<file path="src/rtl/layer_pkg.sv">
// Shared types and arithmetic helpers for the layer datapaths.
package layer_pkg;

    typedef enum logic [1:0] {
        IDLE = 2'd0,
        RUN  = 2'd1,
        DONE = 2'd2
    } state_t;

    // Wide enough to sum output_neurons full-width signed products without overflow.
    function automatic int acc_width(input int data_width, input int output_neurons);
        return 2 * data_width + $clog2(output_neurons) + 1;
    endfunction

    function automatic logic signed [63:0] sat_shift(
        input logic signed [63:0] acc,
        input int                 frac_bits,
        input int                 data_width
    );
        logic signed [63:0] shifted;
        logic signed [63:0] max_v;
        logic signed [63:0] min_v;
        shifted = acc >>> frac_bits;
        max_v   = (64'sd1 <<< (data_width - 1)) - 64'sd1;
        min_v   = -(64'sd1 <<< (data_width - 1));
        if (shifted > max_v) begin
            return max_v;
        end else if (shifted < min_v) begin
            return min_v;
        end
        return shifted;
    endfunction

endpackage

</file>
<file path="src/rtl/layer_backward_mac.sv">
// Signed multiply-accumulate: registered accumulator plus the combinational
// next sum, so the owner can capture a finished dot product on its last term.
module mac_unit #(
    parameter int DATAWIDTH = 16,
    parameter int ACC_W     = 35
) (
    input  logic                        clock,
    input  logic                        reset,
    input  logic                        clear_i,
    input  logic                        enable_i,
    input  logic signed [DATAWIDTH-1:0] a_i,
    input  logic signed [DATAWIDTH-1:0] b_i,
    output logic signed [ACC_W-1:0]     sum_o
);

    logic signed [2*DATAWIDTH-1:0] product;
    logic signed [ACC_W-1:0]       acc_q;

    assign product = a_i * b_i;
    assign sum_o   = acc_q + ACC_W'(product);

    // NOTE: sequential state uses non-blocking assignments so every register
    // samples pre-edge values regardless of process ordering.
    always_ff @(posedge clock or posedge reset) begin
        if (reset) begin
            acc_q <= '0;
        end else if (clear_i) begin
            acc_q <= '0;
        end else if (enable_i) begin
            acc_q <= sum_o;
        end
    end

endmodule

</file>
<file path="src/rtl/layer_backward.sv">
// Backward pass of one layer: input_error[j] = sum_i W[i][j] * output_error[i],
// computed column by column on a single MAC fed by a 1-cycle-latency weight port.
module layer_backward
    import layer_pkg::*;
#(
    parameter int DATAWIDTH      = 16,
    parameter int FRAC_BITS      = 8,
    parameter int INPUT_NEURONS  = 2,
    parameter int OUTPUT_NEURONS = 3,
    parameter int LAYER_INDEX    = 0
) (
    input  logic                                           clock,
    input  logic                                           reset,
    input  logic                                           start,
    input  logic [DATAWIDTH*OUTPUT_NEURONS-1:0]            output_error,
    output logic [$clog2(INPUT_NEURONS*OUTPUT_NEURONS)-1:0] weight_addr,
    output logic                                           weight_en,
    input  logic signed [DATAWIDTH-1:0]                    weight_data,
    output logic                                           busy,
    output logic                                           done,
    output logic [DATAWIDTH*INPUT_NEURONS-1:0]             input_error
);

    localparam int ADDR_W = $clog2(INPUT_NEURONS * OUTPUT_NEURONS);
    localparam int ACC_W  = acc_width(DATAWIDTH, OUTPUT_NEURONS);
    localparam int I_W    = $clog2(OUTPUT_NEURONS + 1);
    localparam int J_W    = (INPUT_NEURONS > 1) ? $clog2(INPUT_NEURONS) : 1;
    localparam logic [I_W-1:0] I_LAST = I_W'(OUTPUT_NEURONS);
    localparam logic [J_W-1:0] J_LAST = J_W'(INPUT_NEURONS - 1);

    if (LAYER_INDEX < 0) begin : g_bad_layer_index
        $error("LAYER_INDEX must be non-negative");
    end

    state_t                                 state_q, state_d;
    logic [I_W-1:0]                         i_q, i_d;
    logic [J_W-1:0]                         j_q, j_d;
    logic [DATAWIDTH*OUTPUT_NEURONS-1:0]    snap_q, snap_d;
    logic [DATAWIDTH*INPUT_NEURONS-1:0]     shadow_q, shadow_d;
    logic [DATAWIDTH*INPUT_NEURONS-1:0]     input_error_q, input_error_d;
    logic                                   done_q, done_d;
    logic [ADDR_W-1:0]                      addr_q;
    logic [ADDR_W-1:0]                      addr_calc;
    logic [I_W-1:0]                         snap_idx;
    logic signed [DATAWIDTH-1:0]            snap_elem;
    logic                                   mac_clear;
    logic                                   mac_en;
    logic signed [ACC_W-1:0]                mac_sum;

    // Inner cycle i issues the address for term i; the data returns one cycle
    // later, so the term being accumulated is always i-1.
    assign addr_calc = ADDR_W'(int'(i_q) * INPUT_NEURONS + int'(j_q));
    assign snap_idx  = (i_q == '0) ? '0 : i_q - I_W'(1);
    assign snap_elem = $signed(snap_q[int'(snap_idx)*DATAWIDTH +: DATAWIDTH]);

    assign weight_addr = weight_en ? addr_calc : addr_q;
    assign busy        = (state_q != IDLE) || done_q;
    assign done        = done_q;
    assign input_error = input_error_q;

    mac_unit #(
        .DATAWIDTH (DATAWIDTH),
        .ACC_W     (ACC_W)
    ) u_mac (
        .clock    (clock),
        .reset    (reset),
        .clear_i  (mac_clear),
        .enable_i (mac_en),
        .a_i      (weight_data),
        .b_i      (snap_elem),
        .sum_o    (mac_sum)
    );

    // NOTE: every signal driven here gets a default first, so no path can
    // leave it unassigned and infer a latch.
    always_comb begin
        state_d       = state_q;
        i_d           = i_q;
        j_d           = j_q;
        snap_d        = snap_q;
        shadow_d      = shadow_q;
        input_error_d = input_error_q;
        done_d        = 1'b0;
        mac_clear     = 1'b0;
        mac_en        = 1'b0;
        weight_en     = 1'b0;

        case (state_q)
            IDLE: begin
                if (start) begin
                    state_d   = RUN;
                    snap_d    = output_error;
                    i_d       = '0;
                    j_d       = '0;
                    mac_clear = 1'b1;
                end
            end
            RUN: begin
                weight_en = (i_q != I_LAST);
                mac_en    = (i_q != '0);
                if (i_q == I_LAST) begin
                    shadow_d[int'(j_q)*DATAWIDTH +: DATAWIDTH] =
                        DATAWIDTH'(sat_shift(64'(mac_sum), FRAC_BITS, DATAWIDTH));
                    mac_clear = 1'b1;
                    i_d       = '0;
                    if (j_q == J_LAST) begin
                        state_d = DONE;
                    end else begin
                        j_d = j_q + J_W'(1);
                    end
                end else begin
                    i_d = i_q + I_W'(1);
                end
            end
            DONE: begin
                state_d       = IDLE;
                input_error_d = shadow_q;
                done_d        = 1'b1;
            end
            default: begin
                state_d = IDLE;
            end
        endcase
    end

    always_ff @(posedge clock or posedge reset) begin
        if (reset) begin
            state_q       <= IDLE;
            i_q           <= '0;
            j_q           <= '0;
            snap_q        <= '0;
            shadow_q      <= '0;
            input_error_q <= '0;
            done_q        <= 1'b0;
            addr_q        <= '0;
        end else begin
            state_q       <= state_d;
            i_q           <= i_d;
            j_q           <= j_d;
            snap_q        <= snap_d;
            shadow_q      <= shadow_d;
            input_error_q <= input_error_d;
            done_q        <= done_d;
            addr_q        <= weight_addr;
        end
    end

endmodule
</file>
<file path="config.mk">
export PLATFORM = ihp-sg13g2
export DESIGN_NAME = layer_backward
export DESIGN_NICKNAME = d
export VERILOG_FILES = /design/src/rtl/layer_pkg.sv /design/src/rtl/layer_backward_mac.sv /design/src/rtl/layer_backward.sv
export SDC_FILE = /design/constraint.sdc
export NUM_CORES = 1
export LEC_CHECK = 0
export BUFFER_PORTS_ARGS = -buffer_cell sg13g2_buf_2
export CAP_MARGIN = 25
export CORE_MARGIN = 20
export CORE_UTILIZATION = 40
export CTS_BUF_LIST = sg13g2_buf_4
export DETAILED_ROUTE_END_ITERATION = 6
export PLACE_DENSITY = 0.57
export SYNTH_ARGS = -nofsm -noshare
export SYNTH_HDL_FRONTEND = slang
export SYNTH_SLANG_ARGS = --single-unit
</file>
<file path="constraint.sdc">
create_clock -name clock -period 4.4 [get_ports clock]
set_input_delay 0.66 -clock clock [delete_from_list [all_inputs] [get_ports clock]]
set_output_delay 0.66 -clock clock [all_outputs]
set_load 0.05 [all_outputs]
</file>
# == Word-level counts from Yosys, hierarchy flattened ==
# Index checks and enable logic that the tools add are counted.
# classes
addsub,6
n_mul,1
magnitude_cmp,2
n_eq_ne,7
n_shift,3
muxes,31
n_reduce_logical,12
# ops
op,count
$mux W16,5
$mux W35,2
$shiftx A48 B7 Y16,1
$add A35 B32 Y35,1
$neg A5 Y33,1
$shift A16 B33 Y32 const A,1
$shiftx A16 B33 Y32,1
$bwmux W32,1
$mul A16 B16 Y32,1
$gt A27 B16 Y1 const B,1
$lt A27 B16 Y1 const B,1
$mux W1,12
$mux W2,6
$ne A2 B2 Y1 const B,4
$pmux W2 S2,2
$reduce_bool A2 Y1,4
$reduce_and A2 Y1,3
$reduce_and A3 Y1,2
$eq A2 B2 Y1 const B,2
$logic_not A2 Y1,2
$pmux W1 S2,2
$add A3 B1 Y3,1
$mux W3,1
$add A2 B1 Y2 const B,1
other kinds (4),4
# totals
register_bits,156
elab_cells,71

# == Depth between registers and ports, before layout ==
# Gate-level depths: netlist of run 1.
# logic_depth
ltp_word,15
ltp_mapped,40
depth_no_buf,26

# == Modules after synthesis ==
# Synthesis of run 1 repeated with hierarchy kept, for this count alone.
# hier_totals
cells_unflattened,3605
area_unflattened_um2,43872.0
# modules_own_cells
module,instances,cells_each,area_each_um2,seq_area_each_um2
mac_unit,1,3182,34348.2,1714.6
layer_backward,1,423,9523.7,5927.6

# == Worst setup path after synthesis of run 1 ==
# Ideal clock, no wire load.
# synth_timing
path_type,input -> register
from,input weight_data[9]
to,register shadow_q[10]
setup_ns,0.128
arrival_ns,4.490
required_time_ns,4.272
setup_slack_ns,-0.218
stages,34
path_buffers,10
path_cell_list,buf_1 buf_2 buf_4 buf_4 buf_2 a22oi_1 o21ai_1 xor2_1 xnor2_1 xnor2_1 xnor2_1 buf_1 and2_1 mux2_1 nor3_1 xor2_1 a21oi_1 a21oi_1 a21oi_1 buf_2 and2_1 buf_2 o21ai_1 nand2_1 a22oi_1 nor2_2 xor2_1 or4_1 or4_1 a21oi_2 o21ai_1 buf_4 buf_16 o21ai_1
# synth_via
elab_chain_cells,12
word_cells_on_any_way,14
# synth_lines
element,line_no,source
"start, declared",layer_backward.sv:18,"input logic signed [DATAWIDTH-1:0] weight_data,"
$mul A16 B16 Y32 *,layer_backward_mac.sv:19,assign product = a_i * b_i;
$add A35 B32 Y35 *,layer_backward_mac.sv:20,assign sum_o = acc_q + ACC_W'(product);
$lt A27 B16 Y1,layer_pkg.sv:28,end else if (shifted < min_v) begin
$mux W1,layer_pkg.sv:28,
$mux W1,layer_pkg.sv:26,if (shifted > max_v) begin
$mux W1,layer_backward.sv:101,if (i_q == I_LAST) begin
$mux W1,layer_backward.sv:88,case (state_q)
$mux W16 *,layer_pkg.sv:31,return shifted;
$mux W16 *,layer_backward.sv:101,
$mux W16 *,layer_backward.sv:88,
$shiftx A16 B33 Y32 *,layer_backward.sv:102,shadow_d[int'(j_q)*DATAWIDTH +: DATAWIDTH] =
$bwmux W32 *,layer_backward.sv:102,
"end signal, assigned",layer_backward.sv:141,shadow_q <= shadow_d;
"end, declared",layer_backward.sv:39,"logic [DATAWIDTH*INPUT_NEURONS-1:0] shadow_q, shadow_d;"
# Mark *: on every way between the ends. The rest lies on a longest branch, timed or not. The select of a mux whose other input is x is not followed.
# A chain may end at the register's enable or synchronous reset.

# == Worst setup path in the final report of run 1 ==
# layout_timing
from,register i_q[0]
to,register shadow_q[3]
# layout_via
elab_chain_cells,15
word_cells_on_any_way,20
# layout_lines
element,line_no,source
"start, declared",layer_backward.sv:36,"logic [I_W-1:0] i_q, i_d;"
"start signal, assigned",layer_backward.sv:138,i_q <= i_d;
$sub A2 B1 Y2 / $logic_not A2 Y1 (equally long branches),layer_backward.sv:53,assign snap_idx = (i_q == '0) ? '0 : i_q - I_W'(1);
$mux W2,layer_backward.sv:53,
$shiftx A48 B7 Y16,layer_backward.sv:54,assign snap_elem = $signed(snap_q[int'(snap_idx)*DATAWIDTH +: DATAWIDTH]);
$mul A16 B16 Y32,layer_backward_mac.sv:19,
$add A35 B32 Y35,layer_backward_mac.sv:20,
$lt A27 B16 Y1,layer_pkg.sv:28,
$mux W1,layer_pkg.sv:28,
$mux W1,layer_pkg.sv:26,
$mux W1,layer_backward.sv:101,
$mux W1,layer_backward.sv:88,
$mux W16,layer_pkg.sv:31,
$mux W16,layer_backward.sv:101,
$mux W16,layer_backward.sv:88,
$shiftx A16 B33 Y32,layer_backward.sv:102,
$bwmux W32,layer_backward.sv:102,
# Several ways; a longest one is shown, not always the timed one. The select of a mux whose other input is x is not followed.

==> results of run 1 <==
[cell type report]
cell class                      instances  area (um^2)
Timing Repair Buffer                 1851        16000
Multi-Input combinational cell       3126        33500
Clock buffer                           49          711
Fill cell                            7183        56300
Sequential cell                       156         7650
Inverter                               95          524
Clock inverter                          4         21.8
[per-layer routing]
metal   part of all wire (%)  up-vias  GRT usage [%]  wire (um)
Metal5                  0.11        -              0        137
Metal4                   5.2       15          0.326       6350
Metal3                    43      843           16.7      52000
Metal2                    52    13837           26.1      63300
Metal1                     -    16115              -          -
[cells by family after synthesis]
| logic type | Yosys count | synth area share, % |
|---|---|---|
| compound gates | 1029 | 22.8 |
| mux | 143 | 5.58 |
| flops | 156 | 16.3 |
| xor+xnor | 526 | 16.3 |
| simple gates | 1428 | 26.3 |
| buf+inv | 602 | 12.6 |
[worst max-delay path, delay by kind of cell (launching register included)]
| family | cells | cell delay [ns] |
|---|---|---|
| AO/OA/AOI/OAI | 12 | 1.50 |
| XOR/XNOR | 1 | 0.11 |
| buffers and inverters | 10 | 1.13 |
| flip-flops | 1 | 0.21 |
| multiplexers | 4 | 0.64 |
| AND/OR/NAND/NOR | 9 | 1.23 |
[sequential cells by signal, indices dropped and copies added, names as in the netlist]
register     count
shadow_q        32
i_q              2
input_error     32
state_q          2
addr_q           3
u_mac.acc_q     35
j_q              1
done             1
snap_q          48
[final timing paths]
| check | endpoint | start | cells past startpoint |
|---|---|---|---|
| max | shadow_q[3]$_DFFE_PP0P_ | i_q[0]$_DFFE_PP0P_ | 36 |
| min | u_mac.acc_q[23]$_DFFE_PP0P_ | u_mac.acc_q[23]$_DFFE_PP0P_ | 2 |
| max reg2reg | shadow_q[3]$_DFFE_PP0P_ | i_q[0]$_DFFE_PP0P_ | 36 |
| min reg2reg | u_mac.acc_q[23]$_DFFE_PP0P_ | u_mac.acc_q[23]$_DFFE_PP0P_ | 2 |
| max in group asynchronous | shadow_q[21]$_DFFE_PP0P_ | reset | 6 |
| min in group asynchronous | input_error[3]$_DFFE_PP0P_ | reset | 2 |
[timing repair]
action,4_1_cts,5_1_grt
pin swaps,108,125
endpoints found under the setup margin,38,48
setup buffers,108,80
resized for setup,81,58
[metrics by stage]
step           std cells  util (%)
2_1_floorplan       3884         -
3_3_place_gp        5049      48.4
3_5_place_dp        5049      48.4
4_1_cts             5209      50.2
5_1_grt             5281      50.9
6_report            5281      50.9
[cells in the mapped netlist]
cell type | number | share of area (%)
dfrbpq_1 | 156 | 16
mux2_2 | 7 | 0.30
nor2_2 | 5 | 0.12
o21ai_1 | 403 | 7.8
a21oi_2 | 16 | 0.50
or3_2 | 1 | 0.031
and3_2 | 1 | 0.027
buf_1 | 288 | 4.5
buf_8 | 46 | 2.3
xor2_1 | 124 | 3.9
buf_2 | 120 | 2.3
xnor2_1 | 402 | 12
and3_1 | 22 | 0.60
nor2b_2 | 2 | 0.054
and4_1 | 13 | 0.40
and2_1 | 99 | 1.9
or2_1 | 56 | 1.1
nor2_1 | 270 | 4.2
nand2b_1 | 83 | 1.6
nand3_1 | 106 | 2.1
a22oi_1 | 133 | 3.1
inv_1 | 94 | 1.1
nand3b_1 | 8 | 0.22
buf_16 | 11 | 1.1
inv_2 | 1 | 0.016
a21o_1 | 106 | 2.9
or4_1 | 6 | 0.19
nand2_2 | 4 | 0.093
a21oi_1 | 258 | 5.0
mux2_1 | 136 | 5.3
buf_4 | 42 | 1.3
nor2b_1 | 60 | 1.2
nor4_1 | 15 | 0.35
or3_1 | 53 | 1.4
nand2_1 | 473 | 7.3
nor3_2 | 5 | 0.17
a221oi_1 | 113 | 3.5
nor3_1 | 62 | 1.2
nor4_2 | 5 | 0.23
nand4_1 | 79 | 1.8
==> metrics, run 1 <==
status=finished with violations; failing checks=max-fanout violations, negative setup slack; commonest non-fill, non-tap cells in the layout=buf_1 (1,378), nand2_1 (471), o21ai_1 (403); Syn Area/Cell=between 10 and 15 um^2; # Taps=0; maxcap violations=0; Post-Route WL=roughly 120,000 um; Crit path arrival time=between 5 and 6 ns; final hold slack=~0.29 ns; Post-Synthesis Cells=3,884; die area=between 100,000 and 150,000 um^2; flops & latches, synth=156; later-pin clock latency in the skew report=between 0.4 and 0.5 ns; worst slew pin tran=between 0.5 and 0.6 ns; fin crit period=approximately 5.0 ns; pins over their fanout limit=1; Total GRT Usage=between 10% and 20%; HP Class=reg2reg; chip height=382 um; Synth-to-Final Area Change=25.1%; Final Net Count=~5,300; Clock Tree Buf Depth=3; critical path type=reg2reg; YS warnings=1; DP Worst Slack=-0.668 ns; row cnt=about 90; n_diodes=0; root buffer cell=buf_4; worst setup margin=-0.585 ns; Final setup viols=39; synthesized net count=3,951; effective utilization at floorplan=40.7%; top-level I/O count=105; CP most frequent cell=o21ai_1; max-slew violations=0; Hold Buf Count CTS=0; Fmax=0.201 GHz; DRT iter0 DRCs=between 1,500 and 2,000; sequential cell area fraction in the yosys report=16.3%; Layout Skew=0.0315 ns; reg2reg setup slack=-0.59 ns; commonest non-fill, non-tap cell in the layout=buf_1; largest net degree at the start of global routing=17; Mapped Area=46,800 um^2; I/O Buffers=roughly 100; via/cell ratio=roughly 5.8; Hold Violations, Final=0; CTS Buf Count=49; Die W=between 300 and 400 um; CTS tree=done; Worst Setup End Kind=register; Tcrit/Tclk final=113%; initial antenna violation count=1; drt first pass iters=5; Crit path required time=4.71 ns; Largest stage delay, worst path=roughly 0.23 ns; Avg WL per Cell=around 23 um; max_slew headroom=around 80%; DRC Markers=0; Core Area=115,000 um^2; TNS Setup=-18.56 ns; CP max stage cell=or4_1; RSZ-0062 raised after global routing=true; post-synth cell types=40; Post-DP HPWL=approximately 100,000 um; first-pass GRT wire length=about 190,000 um; routed via count=slightly above 30,000; vias in the first global route=just under 30,000; worst-path fanout max=8; DP Area=55,600 um^2; Final Cell Area=between 50,000 and 60,000 um^2; share of cells above drive strength 1=around an eighth; total grt overflow=0; H-tree depth=5; CP Launch Type=register; clock sinks=around 160; DRT antenna net count=0; Clock Pin Slew Worst Setup and Hold Paths=around 0.040 ns; gpl congestion=roughly 0.52
Power of run 1 is left out: the tool's default activity adds up to more than one toggle a clock period on the data nets, which glitch-free logic cannot reach.
==> inputs of run 2 (changes only) <==
--- a/config.mk
+++ b/config.mk
@@ -11,6 +11,7 @@
 export CORE_UTILIZATION = 40
 export CTS_BUF_LIST = sg13g2_buf_4
 export DETAILED_ROUTE_END_ITERATION = 6
+export GPL_TIMING_DRIVEN = 0
 export PLACE_DENSITY = 0.57
 export SYNTH_ARGS = -nofsm -noshare
 export SYNTH_HDL_FRONTEND = slang
==> run 2 against run 1 <==
Sequential cell count is the same. Critical path depth grew 5. Register-to-register slack lost 0.52 ns. Critical endpoint is now shadow_q[8]$_DFFE_PP0P_. Global-route usage grew 2.6 points. The run still ends with max-fanout violations, negative setup slack unresolved. Design area shrank 7.5%.
==> metrics, run 2 (synthesized netlist as in run 1, its figures left out) <==
die area=146,000 um^2; Hold Buf Count CTS=0; row cnt=89; Final Cell Area=54,100 um^2; Tcrit/Tclk final=128%; H-tree depth=5; Crit path required time=~4.7 ns; RR Endpoint=shadow_q[8]$_DFFE_PP0P_; effective utilization at floorplan=around two fifths; Synth-to-Final Area Change=15.7%; vias in the first global route=between 20,000 and 30,000; Hold Violations, Final=0; Core Area=roughly 110,000 um^2; Hold Startpoint=shadow_q[20]$_DFFE_PP0P_; Register Area=about 7600 um^2; Crit path arrival time=between 5 and 6 ns; commonest non-fill, non-tap cells in the layout=buf_1 (544), nand2_1 (465), o21ai_1 (403); pins over their fanout limit=1; worst setup path start=weight_data[7]; worst-path fanout max=8; first-pass GRT wire length=218,000 um; HP Class=reg2reg; I/O Buffers=91; Placed Cells=approximately 4,200; routed wl Metal3=roughly 64,000 um; # Taps=0; worst slew pin tran=between 0.4 and 0.5 ns; critical path type=in2reg; max reg flops=48; FF-to-FF Start=i_q[1]$_DFFE_PP0P_; DP Area=between 40,000 and 50,000 um^2; status=finished with violations; drt first pass iters=7; reg2reg setup slack=-1.11 ns; DRT antenna net count=0; Post-Route WL=approximately 150,000 um; wl on Metal2=between 60,000 and 70,000 um; total grt overflow=0; RSZ-0062 raised after global routing=true; Die W=~380 um; routed via count=a little over 30,000; via/cell ratio=about 6.7; DRT iter0 DRCs=about 2,500; worst setup margin=-1.22 ns; max-slew violations=0; top-level I/O count=~110; fin crit period=5.62 ns; TNS Setup=-42.10 ns; CTS Buf Count=49; FILL cells=7,345; Final setup viols=48; Largest Register=snap_q; root buffer cell=buf_4; failing checks=max-fanout violations, negative setup slack; CP max stage cell=xor2_1; clock sinks=roughly 160; commonest non-fill, non-tap cell in the layout=buf_1; CP most frequent cell=buf_2; maxcap violations=0; DRC Markers=0; area of the multi-input gates=33,500 um^2; chip height=between 300 and 400 um; Final Net Count=approximately 4,600; n_diodes=0; max_slew headroom=84.0%; Critical Path End=shadow_q[8]$_DFFE_PP0P_; Clock Pin Slew Worst Setup and Hold Paths=0.04 ns; Worst Setup End Kind=register; Avg WL per Cell=33.4 um; gpl congestion=between 0.5 and 0.6; CTS tree=done; WL Metal4=between 15,000 and 20,000 um; Clock Tree Buf Depth=3; CP Launch Type=input pin; largest net degree at the start of global routing=17; Layout Skew=between 0.04 and 0.05 ns; Register-to-Register Path Depth=46; later-pin clock latency in the skew report=around 0.48 ns; Total GRT Usage=13.1%; Fmax=approximately 0.18 GHz; final core utilization=47.1%; initial antenna violation count=3; Cell Count, Final, Fillers Out=4,500; share of cells above drive strength 1=between 10% and 20%; Largest stage delay, worst path=about 0.22 ns; Post-DP HPWL=125,000 um; largest registers=snap_q x48, u_mac.acc_q x35
-- run 2: cell count changes in the layout (fill, tap and decap cells not counted), sizes merged --
cell	delta
buf	-781
-- run 2: timing repair --
item	in CTS	in global routing
pin swaps	148	126
setup buffers	246	104
setup endpoints to repair	62	56
resized for setup	246	82
-- run 2: layer usage --
metal	share of wire, %	GRT usage, %	vias to the layer above
Metal4	11	2.36	111
Metal3	43	20.4	1516
Metal2	46	31.0	14008
Metal5	0.56	0.0646	-
Metal1	-	-	14587
-- run 2: through the flow --
| step | setup WS (ns) | hold WS [ns] |
|---|---|---|
| 3_5_place_dp | -3.25 | 0.277 |
| 6_report | -1.22 | 0.287 |
| 4_1_cts | -1.06 | 0.288 |
| 2_1_floorplan | 0.00189 | 0.262 |
| 3_3_place_gp | -1.45 | 0.272 |
| 5_1_grt | -1.47 | 0.267 |
-- run 2: final cells by class --
cell class	count	area share, %
Buffer	503	11.3
Inverter	95	0.959
Clock inverter	4	0.0402
Clock buffer	49	1.31
Sequential cell	156	14.1
Timing Repair Buffer	567	10.3
Multi-Input combinational cell	3126	62.0
-- run 2: critical path, delay by kind of cell --
family | cells | cell delay, ns
compound gates | 12 | 1.27
xor+xnor | 6 | 1.03
buf+inv | 18 | 2.15
simple gates | 5 | 0.78
-- run 2: worst min path at each step --
stage                                             end  cells past startpoint  slack (ns)
after CTS                    shadow_q[24]$_DFFE_PP0P_                      2        0.29
after detailed placement  input_error[31]$_DFFE_PP0P_                      2        0.28
final                        shadow_q[20]$_DFFE_PP0P_                      2        0.29
after global routing           snap_q[30]$_DFFE_PP0P_                      2        0.27
after global placement       shadow_q[10]$_DFFE_PP0P_                      2        0.27
after floorplan              shadow_q[10]$_DFFE_PP0P_                      2        0.26
Power of run 2 is left out for the same reason.
==> inputs of run 3 (changes only) <==
--- a/config.mk
+++ b/config.mk
@@ -7,12 +7,14 @@
 export LEC_CHECK = 0
 export BUFFER_PORTS_ARGS = -buffer_cell sg13g2_buf_2
 export CAP_MARGIN = 25
+export CELL_PAD_IN_SITES_DETAIL_PLACEMENT = 1
+export CELL_PAD_IN_SITES_GLOBAL_PLACEMENT = 2
 export CORE_MARGIN = 20
 export CORE_UTILIZATION = 40
 export CTS_BUF_LIST = sg13g2_buf_4
 export DETAILED_ROUTE_END_ITERATION = 6
 export GPL_TIMING_DRIVEN = 0
-export PLACE_DENSITY = 0.57
+export PLACE_DENSITY = 0.82
 export SYNTH_ARGS = -nofsm -noshare
 export SYNTH_HDL_FRONTEND = slang
 export SYNTH_SLANG_ARGS = --single-unit
==> constraint.sdc (replaced) <==
create_clock -name clock -period 7.3 [get_ports clock]
set_input_delay 1.095 -clock clock [delete_from_list [all_inputs] [get_ports clock]]
set_output_delay 1.095 -clock clock [all_outputs]
set_load 0.05 [all_outputs]
==> run 3 against run 2 <==
The flow finishes with violations (max-fanout violations). Core utilization down 3.2 points. Critical path depth fell by 1. Sequential share of layout area is 1.0 points higher. Sequential cell count unchanged. Register-to-register slack improved by 1.6 ns. Count of clock-buffer cells in the layout did not move. Final cell count shrank 4.5%. Clock skew rose by 0.017 ns. Worst setup slack better by 1.5 ns. Critical endpoint unchanged. Largest cell class unchanged.
==> metrics, run 3 (synthesized netlist as in run 1, its figures left out) <==
Top Metal Used=Metal5; Fmax=0.143 GHz; clock sinks=roughly 160; pins over their fanout limit=1; via/cell ratio=6.86; CP max stage cell=buf_1; top-level I/O count=between 100 and 150; DRT antenna net count=0; Largest stage delay, worst path=0.27 ns; routed via count=slightly below 30,000; FF-to-FF Start=i_q[0]$_DFFE_PP0P_; Hold Startpoint=shadow_q[30]$_DFFE_PP0P_; DRT iter0 DRCs=approximately 2,200; wl on Metal2=about 74,000 um; Hold Violations, Final=0; CTS tree=done; Largest Register=snap_q; max reg flops=48; total grt overflow=0; Core Area=115,000 um^2; vias in the first global route=about 30,000; n_diodes=0; commonest non-fill, non-tap cell in the layout=buf_1; critical path type=in2reg; Clock Tree Buf Depth=3; drt first pass iters=5; H-tree depth=5; worst setup path start=weight_data[6]; commonest non-fill, non-tap cells in the layout=buf_1 (526), nand2_1 (472), o21ai_1 (403); worst slew pin tran=between 0.4 and 0.5 ns; effective utilization at floorplan=around two fifths; Clock Pin Slew Worst Setup and Hold Paths=approximately 0.040 ns; Synth-to-Final Area Change=7.78%; Crit path required time=between 7 and 8 ns; WL Metal4=14,600 um; root buffer cell=buf_4; CP Launch Type=input pin; Final Net Count=approximately 4,400; worst-path fanout max=8; initial antenna violation count=2; # Taps=0; TNS Setup=0 ns; max-slew violations=0; gpl congestion=around 0.55; Worst Setup End Kind=register; I/O Buffers=91; Final setup viols=0; Post-DP HPWL=136,000 um; Tcrit/Tclk final=a little over nine tenths; share of cells above drive strength 1=around a tenth; HP Class=reg2reg; routed wl Metal3=70,500 um; Avg WL per Cell=37.2 um; row cnt=89; first-pass GRT wire length=approximately 230,000 um; CTS Buf Count=49; reg2reg setup slack=0.48 ns; largest registers=snap_q x48, u_mac.acc_q x35; CP most frequent cell=buf_1; Post-Route WL=160,000 um; later-pin clock latency in the skew report=about 0.50 ns; Die W=roughly 380 um; largest net degree at the start of global routing=17; chip height=382 um; die area=~150,000 um^2; FILL cells=between 8,000 and 9,000; failing checks=max-fanout violations; status=finished with violations; Crit path arrival time=7.29 ns; DRC Markers=0; Total GRT Usage=13.8%; maxcap violations=0; Layout Skew=just over 0.06 ns; fin crit period=~7.0 ns; max_slew headroom=approximately four fifths
[run 3: final timing paths]
kind | endpoint | depth (start not counted)
min | shadow_q[30]$_DFFE_PP0P_ | 2
max | shadow_q[8]$_DFFE_PP0P_ | 40
max in group asynchronous | snap_q[23]$_DFFE_PP0P_ | 7
min reg2reg | shadow_q[30]$_DFFE_PP0P_ | 2
min in group asynchronous | u_mac.acc_q[30]$_DFFE_PP0P_ | 3
max reg2reg | shadow_q[8]$_DFFE_PP0P_ | 46
[run 3: repair_timing]
item                                    4_1_cts  5_1_grt
pin swaps                                     5       18
hold buffers                                  0        0
setup buffers                                12       22
gates resized for setup                       7       15
endpoints found under the setup margin       31       31
hold endpoints to repair                      0        0
[run 3: routing by layer]
layer	GRT usage (%)	vias up
Metal1	-	14160
Metal4	2.35	40
Metal2	32.0	14177
Metal5	0	-
Metal3	22.2	1119
[run 3: worst max-delay path, delay by kind of cell]
kind            cells  cell delay (ns)
compound gates     12             1.49
buf+inv            16             2.65
simple gates        8             1.34
xor+xnor            4             0.69
[run 3: layout make-up]
| class | count | area, um^2 | area share, % |
|---|---|---|---|
| buffer | 507 | 5370 | 10.7 |
| clock buffer | 49 | 711 | 1.41 |
| clock inverter | 4 | 21.8 | 0.0432 |
| inverter | 95 | 519 | 1.03 |
| multi-input combinational | 3126 | 33200 | 66.0 |
| sequential | 156 | 7640 | 15.2 |
| timing repair buffer | 361 | 2880 | 5.72 |
[run 3: through the flow]
step                worst slack (ns)  utilization, %  std cells  hold WS (ns)  cell area (um^2)
floorplan                       2.25               -       3884         0.262             46800
global placement               0.347            41.4       3975         0.270             47600
detailed placement            -0.937            42.9       4211         0.277             49300
CTS                           0.0244            43.7       4276         0.288             50200
global route                 -0.0394            43.9       4298         0.304             50400
finish                         0.316            43.9       4298         0.288             50400
Power of run 3 is left out for the same reason.
